Note: the PDK is modified. The flow below ran on ASAP7 with modified .lib files, in which the cells' delays, pin capacitances and power were randomly rescaled. The results are therefore not those of the original ASAP7. The other PDK files (.lef, .gds, wire RC) are unchanged.

==> config.mk <==
export PLATFORM = asap7
export DESIGN_NAME = usb_trace_streamer
export DESIGN_NICKNAME = d
export VERILOG_FILES = /design/src/rtl/trace_pkg.sv /design/src/rtl/sync_fifo.sv /design/src/rtl/usb_trace_streamer.sv
export SDC_FILE = /design/constraint.sdc
export NUM_CORES = 1
export LEC_CHECK = 0
export BUFFER_PORTS_ARGS = -buffer_cell BUFx4_ASAP7_75t_R
export CORE_AREA = 1 1 36.1 36.3
export CORNER = TC
export CTS_CLUSTER_DIAMETER = 30
export DETAILED_ROUTE_END_ITERATION = 7
export DIE_AREA = 0 0 37.1 37.3
export GPL_ROUTABILITY_DRIVEN = 0
export PLACE_DENSITY_LB_ADDON = 0.2
export SETUP_SLACK_MARGIN = 20.0
export SYNTH_ARGS = -nofsm -noshare
export SYNTH_HDL_FRONTEND = slang
export SYNTH_SLANG_ARGS = --single-unit
export TC_NLDM_LIB_FILES = /design/modified/asap7sc7p5t_AO_RVT_TT_nldm_211120.lib /design/modified/asap7sc7p5t_INVBUF_RVT_TT_nldm_220122.lib /design/modified/asap7sc7p5t_OA_RVT_TT_nldm_211120.lib /design/modified/asap7sc7p5t_SIMPLE_RVT_TT_nldm_211120.lib /design/modified/asap7sc7p5t_SEQ_RVT_TT_nldm_220123.lib
==> constraint.sdc <==
# times in ps, capacitances in fF
create_clock -name mclk -period 814 [get_ports mclk]
set_clock_uncertainty 20 [all_clocks]
set_input_delay 81.4 -clock mclk [delete_from_list [all_inputs] [get_ports mclk]]
set_output_delay 81.4 -clock mclk [all_outputs]
set_load 1 [all_outputs]
==> src/rtl/trace_pkg.sv <==
// Shared definitions for the RAM write tracer USB path: packet layout,
// tag bytes and the byte serializer state encoding.
package trace_pkg;

    localparam int unsigned PKT_BITS = 24;
    localparam logic [7:0]  TAG_DATA = 8'hAA;
    localparam logic [7:0]  TAG_OVF  = 8'hFF;

    // State names the byte of the current packet presented on the bus.
    typedef enum logic [1:0] {
        SER_IDLE,
        SER_B2,
        SER_B1,
        SER_B0
    } ser_state_t;

endpackage

==> src/rtl/sync_fifo.sv <==
// Single-clock FIFO: register array, read/write pointers and an occupancy count.
// Head entry is visible combinationally on rd_data; writes into a full FIFO are refused.
module sync_fifo #(
    parameter int unsigned WIDTH      = 24,
    parameter int unsigned DEPTH_LOG2 = 4
) (
    input  logic                  clk,
    input  logic                  reset,
    input  logic                  wr_en,
    input  logic [WIDTH-1:0]      wr_data,
    input  logic                  rd_en,
    output logic [WIDTH-1:0]      rd_data,
    output logic                  full,
    output logic                  empty,
    output logic [DEPTH_LOG2:0]   count
);

    localparam logic [DEPTH_LOG2:0]   FULL_COUNT = {1'b1, {DEPTH_LOG2{1'b0}}};
    localparam logic [DEPTH_LOG2:0]   CNT_ONE    = {{DEPTH_LOG2{1'b0}}, 1'b1};
    localparam logic [DEPTH_LOG2-1:0] PTR_ONE    = {{(DEPTH_LOG2-1){1'b0}}, 1'b1};

    logic [WIDTH-1:0]      mem_q [2**DEPTH_LOG2];
    logic [DEPTH_LOG2-1:0] wr_ptr_q, wr_ptr_d;
    logic [DEPTH_LOG2-1:0] rd_ptr_q, rd_ptr_d;
    logic [DEPTH_LOG2:0]   count_q, count_d;
    logic                  wr_fire;
    logic                  rd_fire;

    assign full    = (count_q == FULL_COUNT);
    assign empty   = (count_q == '0);
    assign count   = count_q;
    assign rd_data = mem_q[rd_ptr_q];

    always_comb begin
        wr_fire  = wr_en && !full;
        rd_fire  = rd_en && !empty;
        wr_ptr_d = wr_ptr_q;
        rd_ptr_d = rd_ptr_q;
        count_d  = count_q;
        if (wr_fire) begin
            wr_ptr_d = wr_ptr_q + PTR_ONE;
        end
        if (rd_fire) begin
            rd_ptr_d = rd_ptr_q + PTR_ONE;
        end
        if (wr_fire && !rd_fire) begin
            count_d = count_q + CNT_ONE;
        end else if (rd_fire && !wr_fire) begin
            count_d = count_q - CNT_ONE;
        end
    end

    always_ff @(posedge clk) begin
        if (reset) begin
            wr_ptr_q <= '0;
            rd_ptr_q <= '0;
            count_q  <= '0;
        end else begin
            wr_ptr_q <= wr_ptr_d;
            rd_ptr_q <= rd_ptr_d;
            count_q  <= count_d;
        end
    end

    always_ff @(posedge clk) begin
        if (wr_fire) begin
            mem_q[wr_ptr_q] <= wr_data;
        end
    end

endmodule

==> src/rtl/usb_trace_streamer.sv <==
// Buffers 3-byte trace packets and serializes them MSB-first onto the FX2 slave FIFO bus,
// generating IFCLK = mclk/2 and reporting FIFO overflow drops with an in-band marker packet.
module usb_trace_streamer
    import trace_pkg::*;
#(
    parameter int unsigned DEPTH_LOG2 = 4
) (
    input  logic                  mclk,
    input  logic                  reset,
    input  logic [PKT_BITS-1:0]   pkt_data,
    input  logic                  pkt_strobe,
    input  logic                  usb_full,
    output logic [7:0]            usb_d,
    output logic                  usb_wr_strobe,
    output logic                  usb_ifclk,
    output logic [DEPTH_LOG2:0]   fifo_level,
    output logic                  overflow,
    output logic [15:0]           drop_count
);

    ser_state_t    state_q, state_d;
    logic          ifclk_q, ifclk_d;
    logic [7:0]    usb_d_q, usb_d_d;
    logic          wr_strobe_q, wr_strobe_d;
    logic [15:0]   pkt_lo_q, pkt_lo_d;
    logic          ovf_pending_q, ovf_pending_d;
    logic          overflow_q, overflow_d;
    logic [15:0]   drop_count_q, drop_count_d;

    logic                fifo_wr_en;
    logic [PKT_BITS-1:0] fifo_wr_data;
    logic                fifo_rd_en;
    logic [PKT_BITS-1:0] fifo_rd_data;
    logic                fifo_full;
    logic                fifo_empty;

    logic marker_wr;
    logic pkt_wr;
    logic pkt_drop;

    sync_fifo #(
        .WIDTH      (PKT_BITS),
        .DEPTH_LOG2 (DEPTH_LOG2)
    ) u_fifo (
        .clk     (mclk),
        .reset   (reset),
        .wr_en   (fifo_wr_en),
        .wr_data (fifo_wr_data),
        .rd_en   (fifo_rd_en),
        .rd_data (fifo_rd_data),
        .full    (fifo_full),
        .empty   (fifo_empty),
        .count   (fifo_level)
    );

    // A pending marker claims the first free slot, so a same-cycle packet is lost.
    always_comb begin
        marker_wr     = ovf_pending_q && !fifo_full;
        pkt_wr        = pkt_strobe && !fifo_full && !ovf_pending_q;
        pkt_drop      = pkt_strobe && (fifo_full || ovf_pending_q);
        fifo_wr_en    = marker_wr || pkt_wr;
        fifo_wr_data  = marker_wr ? {TAG_OVF, drop_count_q} : pkt_data;
        ovf_pending_d = ovf_pending_q;
        drop_count_d  = drop_count_q;
        overflow_d    = overflow_q || pkt_drop;
        if (marker_wr) begin
            ovf_pending_d = pkt_drop;
            drop_count_d  = pkt_drop ? 16'd1 : 16'd0;
        end else if (pkt_drop) begin
            ovf_pending_d = 1'b1;
            if (drop_count_q != 16'hFFFF) begin
                drop_count_d = drop_count_q + 16'd1;
            end
        end
    end

    always_comb begin
        state_d     = state_q;
        ifclk_d     = 1'b1;
        usb_d_d     = usb_d_q;
        wr_strobe_d = wr_strobe_q;
        pkt_lo_d    = pkt_lo_q;
        fifo_rd_en  = 1'b0;
        if (ifclk_q) begin
            ifclk_d = 1'b0;
            case (state_q)
                SER_IDLE, SER_B0: begin
                    if (!fifo_empty && !usb_full) begin
                        fifo_rd_en  = 1'b1;
                        usb_d_d     = fifo_rd_data[23:16];
                        pkt_lo_d    = fifo_rd_data[15:0];
                        wr_strobe_d = 1'b1;
                        state_d     = SER_B2;
                    end else begin
                        wr_strobe_d = 1'b0;
                        state_d     = (state_q == SER_B0 && usb_full) ? SER_B0 : SER_IDLE;
                    end
                end
                SER_B2: begin
                    wr_strobe_d = !usb_full;
                    if (!usb_full) begin
                        usb_d_d = pkt_lo_q[15:8];
                        state_d = SER_B1;
                    end
                end
                SER_B1: begin
                    wr_strobe_d = !usb_full;
                    if (!usb_full) begin
                        usb_d_d = pkt_lo_q[7:0];
                        state_d = SER_B0;
                    end
                end
                default: begin
                    wr_strobe_d = 1'b0;
                    state_d     = SER_IDLE;
                end
            endcase
        end
    end

    always_ff @(posedge mclk) begin
        if (reset) begin
            state_q       <= SER_IDLE;
            ifclk_q       <= 1'b0;
            usb_d_q       <= '0;
            wr_strobe_q   <= 1'b0;
            pkt_lo_q      <= '0;
            ovf_pending_q <= 1'b0;
            overflow_q    <= 1'b0;
            drop_count_q  <= '0;
        end else begin
            state_q       <= state_d;
            ifclk_q       <= ifclk_d;
            usb_d_q       <= usb_d_d;
            wr_strobe_q   <= wr_strobe_d;
            pkt_lo_q      <= pkt_lo_d;
            ovf_pending_q <= ovf_pending_d;
            overflow_q    <= overflow_d;
            drop_count_q  <= drop_count_d;
        end
    end

    assign usb_d         = usb_d_q;
    assign usb_wr_strobe = wr_strobe_q;
    assign usb_ifclk     = ifclk_q;
    assign overflow      = overflow_q;
    assign drop_count    = drop_count_q;

endmodule

==> asap7_excerpts/config.mk <==
# Some lines of asap7/config.mk
# A value set with ?= is a default, which the design's own settings replace.
export DONT_USE_CELLS          = *x1p*_ASAP7* *xp*_ASAP7*
export DONT_USE_CELLS          += SDF* ICG*
export IO_PLACER_H             ?= M4
export IO_PLACER_V             ?= M5
export MIN_ROUTING_LAYER       ?= M2
export MIN_CLK_ROUTING_LAYER   ?= M4
export MAX_ROUTING_LAYER       ?= M7
==> asap7_excerpts/tech.lef <==
# Some lines of asap7/lef/asap7_tech_1x_201209.lef
LAYER M2
  TYPE ROUTING ;
  DIRECTION HORIZONTAL ;
  WIDTH 0.018 ;
  PITCH 0.045 0.036 ;
END M2
LAYER M3
  TYPE ROUTING ;
  DIRECTION VERTICAL ;
  PITCH 0.036 ;
  WIDTH 0.018 ;
END M3
LAYER M4
  TYPE ROUTING ;
  DIRECTION HORIZONTAL ;
  PITCH 0.048 ;
  WIDTH 0.024 ;
END M4
LAYER M5
  TYPE ROUTING ;
  DIRECTION VERTICAL ;
  PITCH 0.048 ;
  WIDTH 0.024 ;
END M5
LAYER M6
  TYPE ROUTING ;
  DIRECTION HORIZONTAL ;
  PITCH 0.064 ;
  WIDTH 0.032 ;
END M6
LAYER M7
  TYPE ROUTING ;
  DIRECTION VERTICAL ;
  PITCH 0.064 ;
  WIDTH 0.032 ;
  TYPE ROUTING ;
  DIRECTION VERTICAL ;
END M7
# Some lines of asap7/lef/asap7sc7p5t_28_R_1x_220121a.lef
SITE asap7sc7p5t
  CLASS CORE ;
  SIZE 0.054 BY 0.270 ;
END asap7sc7p5t
==> asap7_excerpts/setRC.tcl <==
# Some lines of asap7/setRC.tcl
# Resistance in kohm and capacitance in fF, per um of wire. Final timing uses extracted values instead.
set_layer_rc -layer M2 -resistance 4.62311E-02 -capacitance 1.84542E-01
set_layer_rc -layer M3 -resistance 3.63251E-02 -capacitance 1.53955E-01
set_layer_rc -layer M4 -resistance 2.03083E-02 -capacitance 1.89434E-01
set_layer_rc -layer M5 -resistance 1.93005E-02 -capacitance 1.71593E-01
set_layer_rc -layer M6 -resistance 1.18619E-02 -capacitance 1.76146E-01
set_layer_rc -layer M7 -resistance 1.25311E-02 -capacitance 1.47030E-01
set_wire_rc -signal -resistance 3.23151E-02 -capacitance 1.73323E-01
set_wire_rc -clock -resistance 5.13971E-02 -capacitance 1.44549E-01
==> asap7_excerpts/modified/cells.lib <==
/* modified .lib (not the original values) */
/* An excerpt, not the whole library; the values are the modified ones that the flow read. It holds,
   for a selection of cell families, the type with the most total area after synthesis of run 1. It
   also covers part of the worst setup path after synthesis of run 1. Delay tables are given for
   some arcs of that path, cut to the rows and columns near its slews and loads. Of an arc's
   conditions, only those that set its delay on the path are kept. The other tables are samples, cut
   to their first index points. Units and nominal conditions, the same in each file, are given once.
   Other cells, attributes and tables are omitted. */
/* /design/modified/asap7sc7p5t_AO_RVT_TT_nldm_211120.lib (modified) */
library (asap7sc7p5t_AO_RVT_TT_nldm_211120) {
  delay_model : table_lookup;
  capacitive_load_unit (1,ff);
  leakage_power_unit : "1pW";
  time_unit : "1ps";
  voltage_unit : "1V";
  nom_voltage : 0.7;
  lu_table_template (delay_template_7x7_x1) {
    variable_1 : input_net_transition;
    variable_2 : total_output_net_capacitance;
  }
  cell (AO21x1_ASAP7_75t_R) {
    area : 0.08748;
    leakage_power () {
      value : 298.479;
    }
    pin (Y) {
      direction : output;
      function : "(A1 * A2) + (B)";
      timing () {
        related_pin : "B";
        timing_sense : positive_unate;
        timing_type : combinational;
        when : "(!A1 * A2)";
        cell_rise (delay_template_7x7_x1) {
          index_1 ("5, 10, 20");
          index_2 ("0.72, 1.44, 2.88");
          values ( \
            "13.2013, 16.1627, 21.7674", \
            "14.894, 17.8611, 23.4793", \
            "17.7437, 20.7198, 26.3494" \
          );
        }
      }
    }
    pin (A1) {
      direction : input;
      capacitance : 0.461501;
      rise_capacitance : 0.461501;
      fall_capacitance : 0.454408;
    }
    pin (A2) {
      direction : input;
      capacitance : 0.473117;
      rise_capacitance : 0.473117;
      fall_capacitance : 0.472776;
    }
    pin (B) {
      direction : input;
      capacitance : 0.473712;
      rise_capacitance : 0.468543;
      fall_capacitance : 0.473712;
    }
  }
}
/* /design/modified/asap7sc7p5t_INVBUF_RVT_TT_nldm_220122.lib (modified) */
library (asap7sc7p5t_INVBUF_RVT_TT_nldm_211120) {
  lu_table_template (delay_template_7x7_x1) {
    variable_1 : input_net_transition;
    variable_2 : total_output_net_capacitance;
  }
  cell (BUFx2_ASAP7_75t_R) {
    area : 0.0729;
    leakage_power () {
      value : 211.46;
    }
    pin (Y) {
      direction : output;
      function : "A";
      timing () {
        related_pin : "A";
        timing_sense : positive_unate;
        timing_type : combinational;
        cell_fall (delay_template_7x7_x1) {
          index_1 ("5, 10, 20, 40");
          index_2 ("2.88, 5.76, 11.52, 23.04");
          values ( \
            "22.1632, 27.5839, 37.5525, 56.9525", \
            "23.9214, 29.3427, 39.3118, 58.7474", \
            "27.6237, 32.976, 43.0501, 62.4761", \
            "34.4242, 39.8669, 49.8761, 69.2157" \
          );
        }
      }
    }
    pin (A) {
      direction : input;
      capacitance : 0.507565;
      rise_capacitance : 0.507565;
      fall_capacitance : 0.507518;
    }
  }
  cell (INVx1_ASAP7_75t_R) {
    area : 0.04374;
    leakage_power () {
      value : 82.3657;
    }
    pin (Y) {
      direction : output;
      function : "!A";
      timing () {
        related_pin : "A";
        timing_sense : negative_unate;
        timing_type : combinational;
        cell_rise (delay_template_7x7_x1) {
          index_1 ("5, 10");
          index_2 ("0.72, 1.44, 2.88");
          values ( \
            "5.18036, 7.38094, 11.6816", \
            "6.52452, 8.71193, 12.9847" \
          );
        }
      }
    }
    pin (A) {
      direction : input;
      capacitance : 0.483544;
      rise_capacitance : 0.483544;
      fall_capacitance : 0.483325;
    }
  }
}
/* /design/modified/asap7sc7p5t_OA_RVT_TT_nldm_211120.lib (modified) */
library (asap7sc7p5t_OA_RVT_TT_nldm_211120) {
  lu_table_template (delay_template_7x7_x1) {
    variable_1 : input_net_transition;
    variable_2 : total_output_net_capacitance;
  }
  power_lut_template (power_template_7x7_x1) {
    variable_1 : input_transition_time;
    variable_2 : total_output_net_capacitance;
  }
  cell (OA21x2_ASAP7_75t_R) {
    area : 0.10206;
    leakage_power () {
      value : 316.523;
    }
    pin (Y) {
      direction : output;
      function : "(A1 * B) + (A2 * B)";
      timing () {
        related_pin : "A1";
        timing_sense : positive_unate;
        timing_type : combinational;
        cell_rise (delay_template_7x7_x1) {
          index_1 ("5, 10, 20");
          index_2 ("1.44, 2.88, 5.76");
          values ( \
            "12.6209, 14.8276, 18.6577", \
            "13.531, 15.7361, 19.5614", \
            "15.5117, 17.6834, 21.5154" \
          );
        }
      }
      internal_power () {
        related_pin : "B";
        when : "(!A1 * A2)";
        rise_power (power_template_7x7_x1) {
          index_1 ("5, 10");
          index_2 ("1.44, 2.88");
          values ( \
            "0.21454, 0.224908", \
            "0.209966, 0.220021" \
          );
        }
      }
    }
    pin (A1) {
      direction : input;
      capacitance : 0.610152;
      rise_capacitance : 0.601859;
      fall_capacitance : 0.610152;
    }
    pin (A2) {
      direction : input;
      capacitance : 0.64338;
      rise_capacitance : 0.642316;
      fall_capacitance : 0.64338;
    }
    pin (B) {
      direction : input;
      capacitance : 0.629919;
      rise_capacitance : 0.629919;
      fall_capacitance : 0.621622;
    }
  }
}
/* /design/modified/asap7sc7p5t_SIMPLE_RVT_TT_nldm_211120.lib (modified) */
library (asap7sc7p5t_SIMPLE_RVT_TT_nldm_211120) {
  lu_table_template (delay_template_7x7_x1) {
    variable_1 : input_net_transition;
    variable_2 : total_output_net_capacitance;
  }
  power_lut_template (power_template_7x7_x1) {
    variable_1 : input_transition_time;
    variable_2 : total_output_net_capacitance;
  }
  cell (AND2x2_ASAP7_75t_R) {
    area : 0.08748;
    leakage_power () {
      value : 392.439;
    }
    pin (Y) {
      direction : output;
      function : "(A * B)";
    }
    pin (A) {
      direction : input;
      capacitance : 0.517159;
      rise_capacitance : 0.517159;
      fall_capacitance : 0.50301;
    }
    pin (B) {
      direction : input;
      capacitance : 0.563165;
      rise_capacitance : 0.562847;
      fall_capacitance : 0.563165;
    }
  }
  cell (AND5x1_ASAP7_75t_R) {
    area : 0.11664;
    pin (Y) {
      direction : output;
      function : "(A * B * C * D * E)";
      timing () {
        related_pin : "C";
        timing_sense : positive_unate;
        timing_type : combinational;
        cell_rise (delay_template_7x7_x1) {
          index_1 ("10, 20, 40");
          index_2 ("5.76, 11.52, 23.04");
          values ( \
            "58.947, 82.0161, 126.767", \
            "60.8494, 83.9143, 128.668", \
            "64.3828, 87.4693, 132.229" \
          );
        }
      }
    }
    pin (A) {
      direction : input;
      capacitance : 0.551536;
      rise_capacitance : 0.549491;
      fall_capacitance : 0.551536;
    }
    pin (B) {
      direction : input;
      capacitance : 0.500398;
      rise_capacitance : 0.500398;
      fall_capacitance : 0.488969;
    }
    pin (C) {
      direction : input;
      capacitance : 0.499405;
      rise_capacitance : 0.499405;
      fall_capacitance : 0.486728;
    }
    pin (D) {
      direction : input;
      capacitance : 0.500945;
      rise_capacitance : 0.500945;
      fall_capacitance : 0.487136;
    }
    pin (E) {
      direction : input;
      capacitance : 0.540376;
      rise_capacitance : 0.540376;
      fall_capacitance : 0.525493;
    }
  }
  cell (FAx1_ASAP7_75t_R) {
    area : 0.20412;
    leakage_power () {
      value : 521.985;
    }
    pin (CON) {
      direction : output;
      function : "(!A * !B) + (!A * !CI) + (!B * !CI)";
      timing () {
        related_pin : "CI";
        timing_sense : negative_unate;
        timing_type : combinational;
        when : "(!A * B)";
        cell_rise (delay_template_7x7_x1) {
          index_1 ("5, 10, 20");
          index_2 ("1.44, 2.88, 5.76");
          values ( \
            "14.1281, 20.7523, 33.8739", \
            "15.009, 21.6387, 34.8833", \
            "16.81, 23.4307, 36.6519" \
          );
        }
      }
    }
    pin (SN) {
      direction : output;
      function : "(A * B * !CI) + (A * !B * CI) + (!A * B * CI) + (!A * !B * !CI)";
    }
    pin (A) {
      direction : input;
      capacitance : 1.80869;
      rise_capacitance : 1.80506;
      fall_capacitance : 1.80869;
    }
    pin (B) {
      direction : input;
      capacitance : 1.97674;
      rise_capacitance : 1.9759;
      fall_capacitance : 1.97674;
    }
    pin (CI) {
      direction : input;
      capacitance : 1.47952;
      rise_capacitance : 1.47738;
      fall_capacitance : 1.47952;
    }
  }
  cell (NAND2x1_ASAP7_75t_R) {
    area : 0.08748;
    leakage_power () {
      value : 194.332;
    }
    pin (Y) {
      direction : output;
      function : "(!A) + (!B)";
      timing () {
        related_pin : "A";
        timing_sense : negative_unate;
        timing_type : combinational;
        cell_rise (delay_template_7x7_x1) {
          index_1 ("5, 10, 20");
          index_2 ("0.72, 1.44, 2.88");
          values ( \
            "11.311, 14.542, 20.8439", \
            "13.1808, 16.5179, 22.7987", \
            "17.1683, 20.4424, 26.801" \
          );
        }
      }
      internal_power () {
        related_pin : "B";
        rise_power (power_template_7x7_x1) {
          index_1 ("5, 10, 20");
          index_2 ("0.72, 1.44, 2.88");
          values ( \
            "0.319927, 0.332653, 0.342961", \
            "0.307341, 0.317312, 0.328845", \
            "0.29489, 0.302476, 0.313969" \
          );
        }
      }
    }
    pin (A) {
      direction : input;
      capacitance : 0.802048;
      rise_capacitance : 0.802048;
      fall_capacitance : 0.772717;
    }
    pin (B) {
      direction : input;
      capacitance : 0.802168;
      rise_capacitance : 0.800963;
      fall_capacitance : 0.802168;
    }
  }
  cell (NOR2x1_ASAP7_75t_R) {
    area : 0.08748;
    leakage_power () {
      value : 201.874;
    }
    pin (Y) {
      direction : output;
      function : "(!A * !B)";
      timing () {
        related_pin : "A";
        timing_sense : negative_unate;
        timing_type : combinational;
        cell_rise (delay_template_7x7_x1) {
          index_1 ("5, 10");
          index_2 ("0.72, 1.44, 2.88");
          values ( \
            "9.02126, 11.7484, 17.1208", \
            "10.4828, 13.2314, 18.6318" \
          );
        }
      }
    }
    pin (A) {
      direction : input;
      capacitance : 0.89121;
      rise_capacitance : 0.857731;
      fall_capacitance : 0.89121;
    }
    pin (B) {
      direction : input;
      capacitance : 0.90529;
      rise_capacitance : 0.90529;
      fall_capacitance : 0.903092;
    }
  }
  cell (OR2x2_ASAP7_75t_R) {
    area : 0.08748;
    leakage_power () {
      value : 376.967;
    }
    pin (Y) {
      direction : output;
      function : "(A) + (B)";
      timing () {
        related_pin : "B";
        timing_sense : positive_unate;
        timing_type : combinational;
        cell_fall (delay_template_7x7_x1) {
          index_1 ("5, 10");
          index_2 ("1.44, 2.88");
          values ( \
            "18.4196, 21.2059", \
            "19.5199, 22.2932" \
          );
        }
      }
    }
    pin (A) {
      direction : input;
      capacitance : 0.445911;
      rise_capacitance : 0.436003;
      fall_capacitance : 0.445911;
    }
    pin (B) {
      direction : input;
      capacitance : 0.458272;
      rise_capacitance : 0.458272;
      fall_capacitance : 0.457212;
    }
  }
  cell (XNOR2x2_ASAP7_75t_R) {
    area : 0.16038;
    leakage_power () {
      value : 295.671;
    }
    pin (Y) {
      direction : output;
      function : "(A * B) + (!A * !B)";
      timing () {
        related_pin : "B";
        timing_sense : negative_unate;
        timing_type : combinational;
        when : "!A";
        cell_fall (delay_template_7x7_x1) {
          index_1 ("5, 10, 20, 40");
          index_2 ("1.44, 2.88");
          values ( \
            "34.4708, 38.1616", \
            "35.9692, 39.6259", \
            "38.6206, 42.3018", \
            "42.5834, 46.2598" \
          );
        }
      }
    }
    pin (A) {
      direction : input;
      capacitance : 0.953202;
      rise_capacitance : 0.949025;
      fall_capacitance : 0.953202;
    }
    pin (B) {
      direction : input;
      capacitance : 0.921541;
      rise_capacitance : 0.921541;
      fall_capacitance : 0.819055;
    }
  }
}
/* /design/modified/asap7sc7p5t_SEQ_RVT_TT_nldm_220123.lib (modified) */
library (asap7sc7p5t_SEQ_RVT_TT_nldm_220123) {
  lu_table_template (delay_template_7x7) {
    variable_1 : input_net_transition;
    variable_2 : total_output_net_capacitance;
  }
  power_lut_template (passive_power_template_7x1) {
    variable_1 : input_transition_time;
  }
  cell (DFFHQNx1_ASAP7_75t_R) {
    area : 0.2916;
    leakage_power () {
      value : 567.45;
    }
    pin (QN) {
      direction : output;
      function : "IQN";
      timing () {
        related_pin : "CLK";
        timing_sense : non_unate;
        timing_type : rising_edge;
        cell_rise (delay_template_7x7) {
          index_1 ("5, 10");
          index_2 ("0.72, 1.44");
          values ( \
            "40.3216, 44.5123", \
            "41.8057, 46.0011" \
          );
        }
      }
    }
    pin (CLK) {
      direction : input;
      capacitance : 0.360799;
      rise_capacitance : 0.360595;
      fall_capacitance : 0.360799;
      internal_power () {
        when : "(!D * !QN)";
        fall_power (passive_power_template_7x1) {
          index_1 ("5, 10");
          values ( \
            "0.780418, 0.775751" \
          );
        }
      }
    }
    pin (D) {
      direction : input;
      capacitance : 0.424705;
      rise_capacitance : 0.424705;
      fall_capacitance : 0.422337;
    }
    ff (IQN,IQNN) {
      clocked_on : "CLK";
      next_state : "!D";
    }
  }
}
# results with the modified .lib
# After elaboration in Yosys (flattened, before gate mapping)
# Memories as Yosys holds them, arrays and structs flattened. A register that Yosys moved wholly into a read port is not among the register bits.
# Index checks and enable logic that the tools add are counted.
# W data, S select, Z words.
totals:
  regBits: 59
  latchBits: 0
  ram_bits: 384
  mem_bits_ro: 0
  in_bits: 28
  output_inout_bits: 32
  elab_cells: 82
  memories: 1
op_classes:
  addsub: 5
  n_mul: 0
  n_div: 0
  magnitude_cmp: 0
  eq_ne: 8
  shift: 0
  mux: 27
  bitwise_logic: 0
  reduce_logical: 30
memory_table:
  columns: ["memory", "words", "width", "rd", "rd_ports_with_merged_regs", "wr", "line_no", "source"]
  rows:
  - ["u_fifo.mem_q", 16, 24, 1, 1, 1, "sync_fifo.sv:22", "logic [WIDTH-1:0] mem_q [2**DEPTH_LOG2];"]
ops:
  columns: ["operator", "count"]
  rows:
  - ["$mux W16", 3]
  - ["$mux W24", 1]
  - ["$mux W8", 3]
  - ["$pmux W8 S3", 1]
  - ["$add A16 B1 Y16 const B", 1]
  - ["$ne A16 B16 Y1 const B", 1]
  - ["$logic_and A1 B1 Y1", 10]
  - ["$mux W5", 2]
  - ["$mux W1", 9]
  - ["$add A4 B1 Y4 const B", 2]
  - ["$mux W2", 4]
  - ["$mux W4", 2]
  - ["$logic_not A1 Y1", 6]
  - ["$ne A2 B2 Y1 const B", 3]
  - ["$pmux W2 S3", 1]
  - ["$reduce_and A3 Y1", 2]
  - ["$reduce_bool A2 Y1", 3]
  - ["$add A5 B1 Y5 const B", 1]
  - ["$eq A5 B5 Y1 const B", 1]
  - ["$logic_not A5 Y1", 1]
  - ["$sub A5 B1 Y5 const B", 1]
  - ["$eq A2 B2 Y1 const B", 2]
  - ["$reduce_and A4 Y1", 1]
  - ["$reduce_or A2 Y1", 2]
  - ["5 further kinds", 7]

# Longest topological paths before layout
# Gate-level depths: netlist of run 1.
logic_depth:
  depth_word: 10
  ltp_mapped: 11
  ltp_nobuf: 9

# Cells and area by module
# A second synthesis of run 1 with hierarchy kept.
unflattened:
  cells_unflattened: 2436
  hier_area_um2: 310.058
by_module_without_submodules:
  columns: ["module", "instances", "cells_per_inst", "area_per_inst_um2", "seq_area_each_um2"]
  rows:
  - ["sync_fifo", 1, 2124, 272.209, 116.932]
  - ["usb_trace_streamer", 1, 312, 37.850, 13.414]

# Least setup slack after synthesis of run 1
# No wires, ideal clock.
synth_timing:
  path_type: "in2reg"
  from: "input port usb_full"
  to: "register u_fifo.count_q[4] (netlist: u_fifo.count[4])"
  setup_ps: 4.5
  arrival_time_ps: 342.6
  required_ps: 789.5
  slack_ps: 446.8
  stages: 10
  n_path_buf: 2
  path_cell_list: "OR2x2 > BUFx2 > OR3x1 > BUFx2 > AND2x2 > FAx1 > AND5x1 > AO21x1 > XNOR2x2 > AND2x2"
synth_between:
  elab_chain_cells: 9
  word_cells_on_any_way: 11
  cone_classes: "mux (4); reduce/logical (7)"
synth_rtl:
  columns: ["item", "line_no", "source"]
  rows:
  - ["start, declared", "usb_trace_streamer.sv:12", "input logic usb_full,"]
  - ["$logic_not A1 Y1 (*)", null, null]
  - ["$logic_and A1 B1 Y1 (*)", "usb_trace_streamer.sv:88", "if (!fifo_empty && !usb_full) begin"]
  - ["$mux W1 (*)", "usb_trace_streamer.sv:88", null]
  - ["$mux W1 (*)", "usb_trace_streamer.sv:86", "case (state_q)"]
  - ["$mux W1 (*)", "usb_trace_streamer.sv:84", "if (ifclk_q) begin"]
  - ["$logic_and A1 B1 Y1 (*)", "sync_fifo.sv:36", "rd_fire = rd_en && !empty;"]
  - ["$logic_not A1 Y1", "sync_fifo.sv:46", "if (wr_fire && !rd_fire) begin"]
  - ["$logic_and A1 B1 Y1", "sync_fifo.sv:46", null]
  - ["$mux W5 / $reduce_bool A2 Y1 (equally long branches)", null, null]
  - ["end signal, assigned", "sync_fifo.sv:61", "count_q <= count_d;"]
  - ["end, declared", "sync_fifo.sv:25", "logic [DEPTH_LOG2:0] count_q, count_d;"]
# Mark *: on every way between the ends. The rest lies on a longest branch, timed or not.
# A chain may end at the register's enable or synchronous reset.

# Use of the excerpt's cells after synthesis of run 1
synth_cell_usage:
  columns: ["cell", "count", "area_um2"]
  rows:
  - ["DFFHQNx1", 447, 130.345]
  - ["OA21x2", 412, 42.049]
  - ["NAND2x1", 423, 37.004]
  - ["AND2x2", 203, 17.758]
  - ["AO21x1", 201, 17.583]
  - ["BUFx2", 152, 11.081]
  - ["INVx1", 86, 3.762]
  - ["OR2x2", 37, 3.237]
  - ["XNOR2x2", 10, 1.604]
  - ["NOR2x1", 8, 0.700]
  - ["AND5x1", 4, 0.467]
  - ["FAx1", 1, 0.204]
  - ["other types (25)", 345, 40.226]
  - ["total", 2329, 306.020]

# Worst setup path after synthesis of run 1, arc by arc
# No wires, ideal clock.
synth_path_start:
  path_type: "in2reg"
  input_arrival_ps: 81.4
synth_arcs:
  columns: ["cell", "arc", "edge_in_out", "input_transition_ps", "fanout", "output_load_fF", "arc_delay_ps"]
  rows:
  - ["OR2x2", "B to Y", "fall to fall", 0.0, 1, 0.51, 15.5]
  - ["BUFx2", "A to Y", "fall to fall", 6.6, 8, 5.23, 27.1]
  - ["OR3x1", "C to Y", "fall to fall", 22.6, 5, 2.60, 32.4]
  - ["BUFx2", "A to Y", "fall to fall", 19.8, 10, 5.82, 33.0]
  - ["AND2x2", "A to Y", "fall to fall", 24.7, 1, 1.48, 26.5]
  - ["FAx1", "CI to CON", "fall to rise", 10.6, 3, 1.61, 15.9]
  - ["AND5x1", "C to Y", "rise to rise", 29.8, 1, 0.47, 41.4]
  - ["AO21x1", "B to Y", "rise to rise", 14.6, 1, 0.92, 17.0]
  - ["XNOR2x2", "B to Y", "rise to fall", 12.6, 1, 0.56, 34.4]
  - ["AND2x2", "B to Y", "fall to fall", 9.3, 1, 0.42, 17.9]
synth_path_end:
  arrival_time_ps: 342.6
  required_ps: 789.5
  slack_ps: 446.8

# results with the modified .lib
==> impl_metrics.yaml, run 1 <==
worst_setup_path:
  critical_path_required_ps: 883
  critPathKind: "reg -> reg"
  worst_path_arrival_time_ps: 528
  start_kind: "flop"
  setup.worst_path.end_class: "flop"
  worstRegToRegCells: 7
  critical_path_peak_fanout: 80
route:
  route.final.wire_length_mm: 7.96
  antenna_left: 0
  detail_route.iter0.violations: 349
  drc_errors: 0
  drt-wirelength-per-cell_um: 3.10
  pre_antenna_drt_iters: 4
  average_via_count_per_standard_cell: 7.91
  num_vias: 20300
timing:
  relSlewSlack_pct: 14.6
  post-route-period-util_pct: 56.4
  hold_violations: 0
  timing.fmax_mhz: 2180
  rsz0062_at_grt: "no"
  finalCriticalPeriod_ps: 459
  setup_viol: 0
  final_max_slew_viol_count: 0
  final.setup.tns_ps: 0
  final.hold.worst_slack_ps: 10.1
  tightest_slew_ps: 273
logic_synthesis:
  asyncSetResetFlopFracSynth_pct: 0
  ys_types: 37
  synth_compound_gate_area_share_pct: 26.8
  post_synth_xor_area_fraction_pct: 0.686
  synth_adder_area_share_pct: 0.110
  synth-seq-area-share_pct: 42.6
  dominant_combinational_cell_family_by_area_after_synthesis: "compound AO/OA/AOI/OAI gates"
  leading_post_synthesis_cells_by_cell_area: "DFFHQNx1 43%, OA21x2 14%, NAND2x1 12%"
  synth.ff_latch_count: 447
  mappedNetlistArea_um2: 306
  postSynthCellCount: 2329
  ys_dominant_reg_cell: "DFFHQNx1"
  synth-simple-area-share_pct: 22.4
  synthMostInstantiatedCell: "DFFHQNx1"
  synthDominantAreaCellType: "DFFHQNx1"
  syn-mean-instance-area_um2: 0.131
  synth_commonest_cells: "447 x DFFHQNx1, 423 x NAND2x1, 412 x OA21x2"
  synth_largest_type_area_fraction_pct: 42.6
  synthesis.yosys.warnings: 1
  synth_fp_nets: 2358
power_and_ir_drop:
  comb_power_share_pct: 23.6
  static-leakage-power_nw: 630
  irDropWorstVdd_mv: 2.48
  net_switching_power_uw: 433
  seq_power_share_pct: 52.4
  switching_share_pct: 19.1
  internal_power_mw: 1.83
  power.clock.fraction_pct: 24.1
  p_per_area_nw_per_um2: 7160
cts:
  cts_buffers: 26
  clkLatencyLatePin_ps: 101
  cts_tree: "built"
  cts_clock_pin_slew_for_the_worst_setup_and_hold_paths_ps: 16
  cts_num_sinks: 447
  cts.path.max_buffers: 3
  post_cts_resized: 0
  cts.htree.levels: 1
  cts_root_buf: "BUFx8"
  cts_setup_buffers: 0
floorplan:
  chipWidth_um: 37.1
  die_area_um2: 1380
  initial_standard_cell_utilization_of_the_core_pct: 24.9
  design.portCount: 60
  core_area_um2: 1230
  vertical_extent_of_the_die_um: 37.3
  fp-row-count: 130
cells_and_area:
  final_net_count: 2249
  layout-area-overhead-vs-synth_pct: 3.44
  antenna_cells_inserted: 0
  post_route_cells_drive_above_1_share_pct: 37.9
  number_of_filler_instances_in_the_final_layout: 5224
place:
  detailed_place_hpwl_mm: 4.63
  io_buffers: 59
hold_path:
  hold_path_depth: 4
  worst_hold_path_type: "in -> reg"
status:
  status: "complete, no violations"
global_route:
  globalRoute.totalOverflow: 0
  groute.usage.overall_pct: 6.67
  grt_max_degree: 124
  vias_in_the_first_global_route: 18000
  grt_first_pass_wirelength_mm: 11.4
run:
  cap_viol_max_count: 0
[flip-flops by register name, summed over array words and instances, names as in the netlist, named ones only]
register         cells
ovf_pending_q        1
state_q              2
usb_d                8
u_fifo.rd_ptr_q      4
u_fifo.count         5
pkt_lo_q            16
u_fifo.wr_ptr_q      4
drop_count          16
usb_ifclk            1
overflow             1
usb_wr_strobe        1
u_fifo.mem_q       384
[layout make-up]
type | instances | area, µm² | share of cell area, %
Clock inverter | 12 | 1.15 | 0.364
Multi-Input combinational cell | 1570 | 153 | 48.4
Tap cell | 326 | 9.51 | 3.00
Timing Repair Buffer | 88 | 9.01 | 2.85
Inverter | 87 | 3.85 | 1.22
Sequential cell | 447 | 130 | 41.2
Clock buffer | 34 | 9.54 | 3.01
[critical path, cell delays in order, from the launching register on]
cell	delay (ps)
DFFHQNx3	92
INVx3	74
BUFx6f	63
AO21x1	30
AO221x1	25
AO221x1	26
AND4x1	35
AOI211x1	11
[per-layer routing]
layer | up-vias | routed length [µm] | track usage, %
M1 | 7576 | - | -
M2 | 11800 | 3650 | 16.9
M3 | 780 | 3840 | 13.7
M4 | 70 | 380 | 0.905
M5 | 0 | 93 | 0.708
M6 | 0 | 0 | 0
M7 | - | 0 | 0
[worst paths after layout]
path	from	endpoint	slack [ps]
setup / recovery	flop	usb_d[1]$_SDFFE_PP0P_	355
hold / removal	pkt_strobe	ovf_pending_q$_SDFFE_PP0P_	10
setup reg to reg	flop	usb_d[1]$_SDFFE_PP0P_	355
hold reg to reg	u_fifo.mem_q[0][14]$_DFFE_PP_	u_fifo.mem_q[0][14]$_DFFE_PP_	26
[power groups by stage]
| stage | Sequential, mW | Clock (mW) | Combinational (mW) |
|---|---|---|---|
| 2_1_floorplan | 1.20 | 0 | 0.501 |
| 3_3_place_gp | 1.22 | 0 | 0.531 |
| 3_5_place_dp | 1.22 | 0 | 0.533 |
| 4_1_cts | 1.19 | 0.553 | 0.535 |
| 5_1_grt | 1.19 | 0.571 | 0.556 |
| 6_report | 1.19 | 0.545 | 0.534 |
[layout by cell type (no fill, tap or decap), drive strengths merged, types with 13 or more instances in the layout]
master / n
DFFHQN: 447
BUF: 122
AOI21: 35
INV: 98
AND2: 203
AO21: 201
AND3: 33
NAND2: 424
OA21: 412
OR3: 32
OA211: 47
AO221: 50
OR2: 37
AOI22: 13
[metrics by stage]
step / worst slack, ps / total power [mW] / cells / cell area [µm²] / utilization [%]
6_report: 355 / 2.27 / 2564 / 317 / 25.7
5_1_grt: 341 / 2.32 / 2564 / 317 / 25.7
4_1_cts: 356 / 2.28 / 2564 / 317 / 25.7
3_5_place_dp: 351 / 1.75 / 2517 / 306 / 24.9
3_3_place_gp: 353 / 1.75 / 2517 / 306 / 24.9
2_1_floorplan: 447 / 1.71 / 2329 / 306 / -
[cell families after synthesis]
logic type                 after synthesis
AOI/OAI and AO/OA                      782
xor gates and xnor gates                13
adders and majority gates                2
buffers and inverters                  312
DFF                                    447
and+or+nand+nor                        773
[what timing repair did]
item / in CTS / in global routing
endpoints found under the hold margin: 12 / 0
setup endpoints to repair: 0 / 0
hold buffers: 1 / 0
Note: power is estimated with default switching activity, not from simulation.
==> run 2: changes to the inputs <==
--- a/config.mk
+++ b/config.mk
@@ -5,12 +5,13 @@
 export SDC_FILE = /design/constraint.sdc
 export NUM_CORES = 1
 export LEC_CHECK = 0
+export ABC_AREA = 1
 export BUFFER_PORTS_ARGS = -buffer_cell BUFx4_ASAP7_75t_R
-export CORE_AREA = 1 1 36.1 36.3
+export CORE_AREA = 1 1 38.1 38.3
 export CORNER = TC
 export CTS_CLUSTER_DIAMETER = 30
 export DETAILED_ROUTE_END_ITERATION = 7
-export DIE_AREA = 0 0 37.1 37.3
+export DIE_AREA = 0 0 39.1 39.3
 export GPL_ROUTABILITY_DRIVEN = 0
 export PLACE_DENSITY_LB_ADDON = 0.2
 export SETUP_SLACK_MARGIN = 20.0
==> constraint.sdc (replaced) <==
# times in ps, capacitances in fF
create_clock -name mclk -period 390 [get_ports mclk]
set_clock_uncertainty 20 [all_clocks]
set_input_delay 39 -clock mclk [delete_from_list [all_inputs] [get_ports mclk]]
set_output_delay 39 -clock mclk [all_outputs]
set_load 1 [all_outputs]
# results with the modified .lib
==> run 2 against run 1 <==
Effect of this change:
- critical path depth is 2 higher
- hold slack worse by 2.9 ps
- flip-flop and latch count stayed put
==> impl_metrics.yaml, run 2 <==
run:
  cap_viol_max_count: 0
place:
  detailed_place_hpwl_mm: 4.98
  cell_area_placed_um2: 342
  io_buffers: 59
cts:
  cts_clock_pin_slew_for_the_worst_setup_and_hold_paths_ps: 16
  cts.path.max_buffers: 3
  cts_root_buf: "BUFx8"
  cts_num_sinks: 447
  cts_setup_buffers: 0
  cts_tree: "built"
  clkLatencyLatePin_ps: 103
  cts_buffers: 26
  cts.htree.levels: 1
timing:
  final.hold.worst_slack_ps: 7.18
  timing.fmax_mhz: 2870
  tightest_slew_ps: 194
  setup_viol: 0
  finalCriticalPeriod_ps: 349
  rsz0062_at_grt: "no"
  hold_violations: 0
  final_max_slew_viol_count: 0
  final.setup.tns_ps: 0
  relSlewSlack_pct: 39.5
  post-route-period-util_pct: 89.4
logic_synthesis:
  synth.ff_latch_count: 447
  ys_dominant_reg_cell: "DFFHQNx1"
  postSynthCellCount: 2799
  mappedNetlistArea_um2: 341
  synth_largest_type_area_fraction_pct: 38.2
  synth_commonest_cells: "498 x INVx1, 498 x OAI21x1, 493 x NAND2x1"
  synthDominantAreaCellType: "DFFHQNx1"
  synth-seq-area-share_pct: 38.2
  synth_fp_nets: 2828
  ys_types: 35
  syn-mean-instance-area_um2: 0.122
  leading_post_synthesis_cells_by_cell_area: "DFFHQNx1 38%, OAI21x1 17%, NAND2x1 13%"
  asyncSetResetFlopFracSynth_pct: 0
  synthesis.yosys.warnings: 1
worst_setup_path:
  setup.worst_path.end_class: "flop"
  timing.critical_path.buf_inv: 3
  critical_path_peak_fanout: 48
  critical_path.cell_chain: "NAND2x2 -> OR3x2 -> NAND2x2 -> INVx6 -> NOR2x1 -> BUFx2 -> AO21x1 -> BUFx3 -> OAI21x1"
  critPathMaxStageDelay_ps: 66
  most_frequent_cell_on_the_critical_path: "NAND2x2"
  critical_path_required_ps: 454
  start_kind: "flop"
  worst_path_arrival_time_ps: 413
  path_delay_family: "buffers and inverters"
  critical_path.reg2reg.startpoint: "u_fifo.count[1]$_SDFFE_PP0P_"
  worst_setup_path_startpoint: "u_fifo.count[1]$_SDFFE_PP0P_"
  worst_path_max_delay_cell: "DFFHQNx1"
  critPathKind: "reg -> reg"
floorplan:
  initial_standard_cell_utilization_of_the_core_pct: 24.9
  fp-row-count: 137
  core_area_um2: 1370
  design.portCount: 60
  die_area_um2: 1540
  vertical_extent_of_the_die_um: 39.3
  chipWidth_um: 39.1
cells_and_area:
  layout-area-overhead-vs-synth_pct: 4.35
  antenna_cells_inserted: 0
  leading_cell_types_in_the_layout_fill_and_taps_excluded: "500 x INVx1, 498 x OAI21x1, 493 x NAND2x1"
  post_route_cells_drive_above_1_share_pct: 13.2
  leading_cell_type_in_the_layout_fill_and_taps_excluded: "INVx1"
  postLayoutCellArea_um2: 356
  max_ffs_per_register: 384
  largest-register: "u_fifo.mem_q"
  final_net_count: 2821
hold_path:
  holdCritStartpoint: "pkt_data[3]"
  worst_hold_path_type: "in -> reg"
route:
  route.final.wire_length_mm: 8.08
  num_vias: 21600
  drt-wirelength-per-cell_um: 2.56
  detail_route.iter0.violations: 379
  drc_errors: 0
  average_via_count_per_standard_cell: 6.85
  pre_antenna_drt_iters: 4
  antenna_left: 0
power_and_ir_drop:
  p_per_area_nw_per_um2: 12700
  static-leakage-power_nw: 702
  irDropWorstVdd_mv: 3.71
global_route:
  grt_first_pass_wirelength_mm: 11.9
  globalRoute.totalOverflow: 0
  vias_in_the_first_global_route: 19200
  groute.usage.overall_pct: 6.25
  grt_max_degree: 85
status:
  status: "complete, no violations"
==> run 2: changes by cell type in the layout (fill, tap and decap cells not counted), sizes merged, moves of 31 or more <==
| cell | change |
|---|---|
| AO221 | -50 |
| INV | +413 |
| OAI21 | +491 |
| NAND2 | +72 |
| AO21 | +96 |
| BUF | +97 |
| AND3 | -31 |
| OR2 | -36 |
| NOR2 | +120 |
| OA21 | -377 |
| AND2 | -201 |
==> run 2: metrics by stage <==
step	worst slack, ps	total power [mW]	cells	utilization, %
3_5_place_dp	52.6	3.44	3056	24.9
2_1_floorplan	86.8	3.36	2799	-
6_report	41.4	4.51	3154	26.0
3_3_place_gp	58.0	3.44	3056	24.9
5_1_grt	24.7	4.64	3154	26.0
4_1_cts	40.8	4.55	3153	26.0
==> run 2: kinds of logic (layout without fill, tap and decap cells) <==
kind of cell / count (synthesis) / after routing / share of synthesized area (%)
XOR/XNOR: 7 / 7 / 0.329
AND/OR/NAND/NOR: 663 / 663 / 17.4
adder cells (fa/ha/maj): 1 / 1 / 0.0598
buffers and inverters: 720 / 732 / 13.5
AO/OA/AOI/OAI: 961 / 961 / 30.5
flip-flops: 447 / 447 / 38.2
==> run 2: repair_timing <==
item	CTS	global route
resized for setup	0	0
hold buffers	50	1
hold endpoints to repair	272	1
==> run 2: area by class of cell <==
type	count	area (µm²)
fill	6086	1010
multi-input combinational	1632	165
sequential	447	130
inverter	501	22.1
timing repair buffer	184	18.2
tap	343	10.0
clock buffer	35	9.48
clock inverter	12	1.24
==> run 2: path summary, 6_finish.rpt <==
kind         slack, ps  cells past startpoint                             to
max                 41                      9  u_fifo.mem_q[2][14]$_DFFE_PP_
min                  7                      5  u_fifo.mem_q[15][3]$_DFFE_PP_
max reg2reg         41                      9  u_fifo.mem_q[2][14]$_DFFE_PP_
min reg2reg         29                      2            overflow$_SDFF_PP0_
==> run 2: routing by layer <==
layer	wire length, µm	vias to the layer above	part of all wire (%)	global-route usage [%]
M1	-	8799	-	-
M2	3770	12200	47	15.9
M3	3860	562	48	12.6
M4	350	58	4.3	0.917
M5	104	0	1.3	0.789
M6	0	0	0	0
M7	0	-	0	0
==> run 2: report_power, final <==
group,internal [mW],total (mW),switching (mW)
combinational,0.523,1.02,0.498
clock,0.698,1.13,0.433
sequential,2.28,2.36,0.0749
total,3.50,4.51,1.01
==> run 2: worst min-delay path, stage by stage <==
cell and delay (ps):
BUFx4 23, NOR2x1 9, AO21x1 13, BUFx3 35, OAI21x1 9
==> run 3: changes to the inputs <==
--- a/config.mk
+++ b/config.mk
@@ -7,14 +7,16 @@
 export LEC_CHECK = 0
 export ABC_AREA = 1
 export BUFFER_PORTS_ARGS = -buffer_cell BUFx4_ASAP7_75t_R
-export CORE_AREA = 1 1 38.1 38.3
+export CORE_AREA = 1 1 26.8 27
 export CORNER = TC
 export CTS_CLUSTER_DIAMETER = 30
 export DETAILED_ROUTE_END_ITERATION = 7
-export DIE_AREA = 0 0 39.1 39.3
+export DIE_AREA = 0 0 27.8 28
 export GPL_ROUTABILITY_DRIVEN = 0
+export HOLD_SLACK_MARGIN = 10.0
 export PLACE_DENSITY_LB_ADDON = 0.2
 export SETUP_SLACK_MARGIN = 20.0
+export SLEW_MARGIN = 30
 export SYNTH_ARGS = -nofsm -noshare
 export SYNTH_HDL_FRONTEND = slang
 export SYNTH_SLANG_ARGS = --single-unit
# results with the modified .lib
==> run 3 against run 2 <==
Effect of this change:
- first-iteration DRC count rose by 8.7%
- hold slack improved by 5.9 ps
- sequential power barely moved
- sequential share of layout area rose by 0.46 points
- power fell by 1.2%
- global-route usage rose by 4.6 points
- cell area fell by 1.2%
==> impl_metrics.yaml, run 3 (synthesis results as in run 2) <==
status:
  status: "complete, no violations"
route:
  average_via_count_per_standard_cell: 7.39
  drc_errors: 0
  routed_length_on_m4_um: 646
  drt-wirelength-per-cell_um: 2.34
  wl_m2_mm: 2.85
  pre_antenna_drt_iters: 4
  route.final.wire_length_mm: 7.10
  detail_route.iter0.violations: 412
  antenna_left: 0
  routed-wl-m3_mm: 3.52
  num_vias: 22500
global_route:
  globalRoute.busiestLayer: "M2"
  grt_use_m4_pct: 1.66
  grt_max_degree: 58
  use_m3_pct: 22.6
  groute.usage.overall_pct: 10.9
  globalRoute.totalOverflow: 0
  grt_first_pass_wirelength_mm: 10.8
  vias_in_the_first_global_route: 20300
  globalRoutem2Util_pct: 27.1
cts:
  cts_num_sinks: 447
  cts.path.max_buffers: 3
  cts_buffers: 24
  cts_tree: "built"
  cts_clock_pin_slew_for_the_worst_setup_and_hold_paths_ps: 17
  post_cts_resized: 0
  cts.hold.buffers_added: 45
  cts_setup_buffers: 0
  cts.htree.levels: 1
  clkLatencyLatePin_ps: 101
  cts_root_buf: "BUFx8"
timing:
  final.setup.tns_ps: 0
  hold_violations: 0
  timing.fmax_mhz: 2900
  relSlewSlack_pct: 47.4
  rsz0062_at_grt: "no"
  post-route-period-util_pct: 88.5
  tightest_slew_ps: 168
  final_max_slew_viol_count: 0
  finalCriticalPeriod_ps: 345
  setup_viol: 0
worst_setup_path:
  worstRegToRegCells: 8
  critPathKind: "reg -> reg"
  critical_path.reg2reg.startpoint: "u_fifo.count[1]$_SDFFE_PP0P_"
  start_kind: "flop"
  internal_reg_to_reg_setup_slack_ps: 45
  critical_path_peak_fanout: 26
  regToRegEndpoint: "u_fifo.mem_q[8][13]$_DFFE_PP_"
  setup.worst_path.end_class: "flop"
  worst_path_arrival_time_ps: 412
  worst_setup_path_startpoint: "u_fifo.count[1]$_SDFFE_PP0P_"
  critical_path_required_ps: 456
  endpoint: "u_fifo.mem_q[8][13]$_DFFE_PP_"
power_and_ir_drop:
  seq_power_share_pct: 52.9
  comb_power_share_pct: 22.7
  switching_share_pct: 22.0
  internal_power_mw: 3.48
  static-leakage-power_nw: 700
  irDropWorstVdd_mv: 4.48
  p_per_area_nw_per_um2: 12700
  power.clock.fraction_pct: 24.4
  net_switching_power_uw: 981
floorplan:
  die_area_um2: 778
  core_area_um2: 668
  initial_standard_cell_utilization_of_the_core_pct: 51.1
  chipWidth_um: 27.8
  fp-row-count: 96
  vertical_extent_of_the_die_um: 28
  design.portCount: 60
cells_and_area:
  stdcell_count: 3036
  total_area_of_sequential_cells_um2: 130
  max_ffs_per_register: 384
  number_of_filler_instances_in_the_final_layout: 3497
  antenna_cells_inserted: 0
  final_net_count: 2807
  post_route_cells_drive_above_1_share_pct: 12.8
  layout-area-overhead-vs-synth_pct: 3.06
  largest-register: "u_fifo.mem_q"
  leading_cell_types_in_the_layout_fill_and_taps_excluded: "498 x OAI21x1, 496 x INVx1, 493 x NAND2x1"
  multi_input_comb_area_um2: 165
  leading_cell_type_in_the_layout_fill_and_taps_excluded: "OAI21x1"
place:
  dp.cells: 2948
  detailed_place_hpwl_mm: 4.30
  io_buffers: 59
run:
  cap_viol_max_count: 0
hold_path:
  worst_hold_path_type: "in -> reg"
run 3: cell count changes in the layout (fill, tap and decap cells not counted):
cell,change
INVx6,+2
INVx4,+2
INVx2,-1
CKINVDCx6p67,-1
BUFx6f,-2
DFFHQNx1,+1
DFFHQNx2,-1
INVx3,+1
BUFx3,-7
INVx1,-4
BUFx2,-6
run 3: worst max-delay path, stage by stage (launching register included):
cell and delay [ps]:
DFFHQNx1 66, NAND2x2 28, OR2x2 22, OA21x2 19, INVx2 19, OR4x1 34, BUFx3 46, NAND2x1 41
OAI21x1 10
run 3: per-stage QoR:
stage	total power [mW]	hold WS [ps]	setup WS, ps	cell area (µm²)	utilization (%)
after global routing	4.55	13.8	37.0	352	52.7
after global placement	3.41	28.8	59.6	338	50.6
final	4.46	13.1	44.8	352	52.7
after floorplan	3.36	28.1	86.8	341	-
after CTS	4.47	11.2	51.5	352	52.7
after detailed placement	3.42	30.0	54.2	338	50.6
run 3: final cells by class:
| class | instances | area share [%] |
|---|---|---|
| Multi-Input combinational cell | 1632 | 46.8 |
| Sequential cell | 447 | 37.1 |
| Inverter | 501 | 6.27 |
| Timing Repair Buffer | 172 | 4.92 |
| Clock buffer | 32 | 2.57 |
| Tap cell | 241 | 2.00 |
| Clock inverter | 11 | 0.328 |
run 3: worst min-delay path by stage:
stage / cells past startpoint / to / startpoint / slack (ps)
floorplan: 1 / drop_count[1]$_SDFFE_PP0P_ / drop_count[1]$_SDFFE_PP0P_ / 28
global placement: 2 / overflow$_SDFF_PP0_ / overflow$_SDFF_PP0_ / 29
detailed placement: 2 / overflow$_SDFF_PP0_ / overflow$_SDFF_PP0_ / 30
CTS: 5 / u_fifo.mem_q[10][5]$_DFFE_PP_ / pkt_data[5] / 11
global route: 5 / u_fifo.mem_q[10][5]$_DFFE_PP_ / pkt_data[5] / 14
finish: 5 / u_fifo.mem_q[4][3]$_DFFE_PP_ / pkt_data[3] / 13
run 3: power groups by stage:
stage | logic (mW) | registers [mW] | clock network (mW)
floorplan | 0.946 | 2.41 | 0
global placement | 0.985 | 2.42 | 0
detailed placement | 0.996 | 2.42 | 0
CTS | 1.01 | 2.36 | 1.10
global route | 1.06 | 2.36 | 1.13
finish | 1.01 | 2.36 | 1.09
run 3: per-layer routing:
metal  up-vias  share of wire, %
M1        8769                 -
M2       12600                40
M3        1057                50
M4          63               9.1
M5           0               1.1
M6           0                 0
M7           -                 0
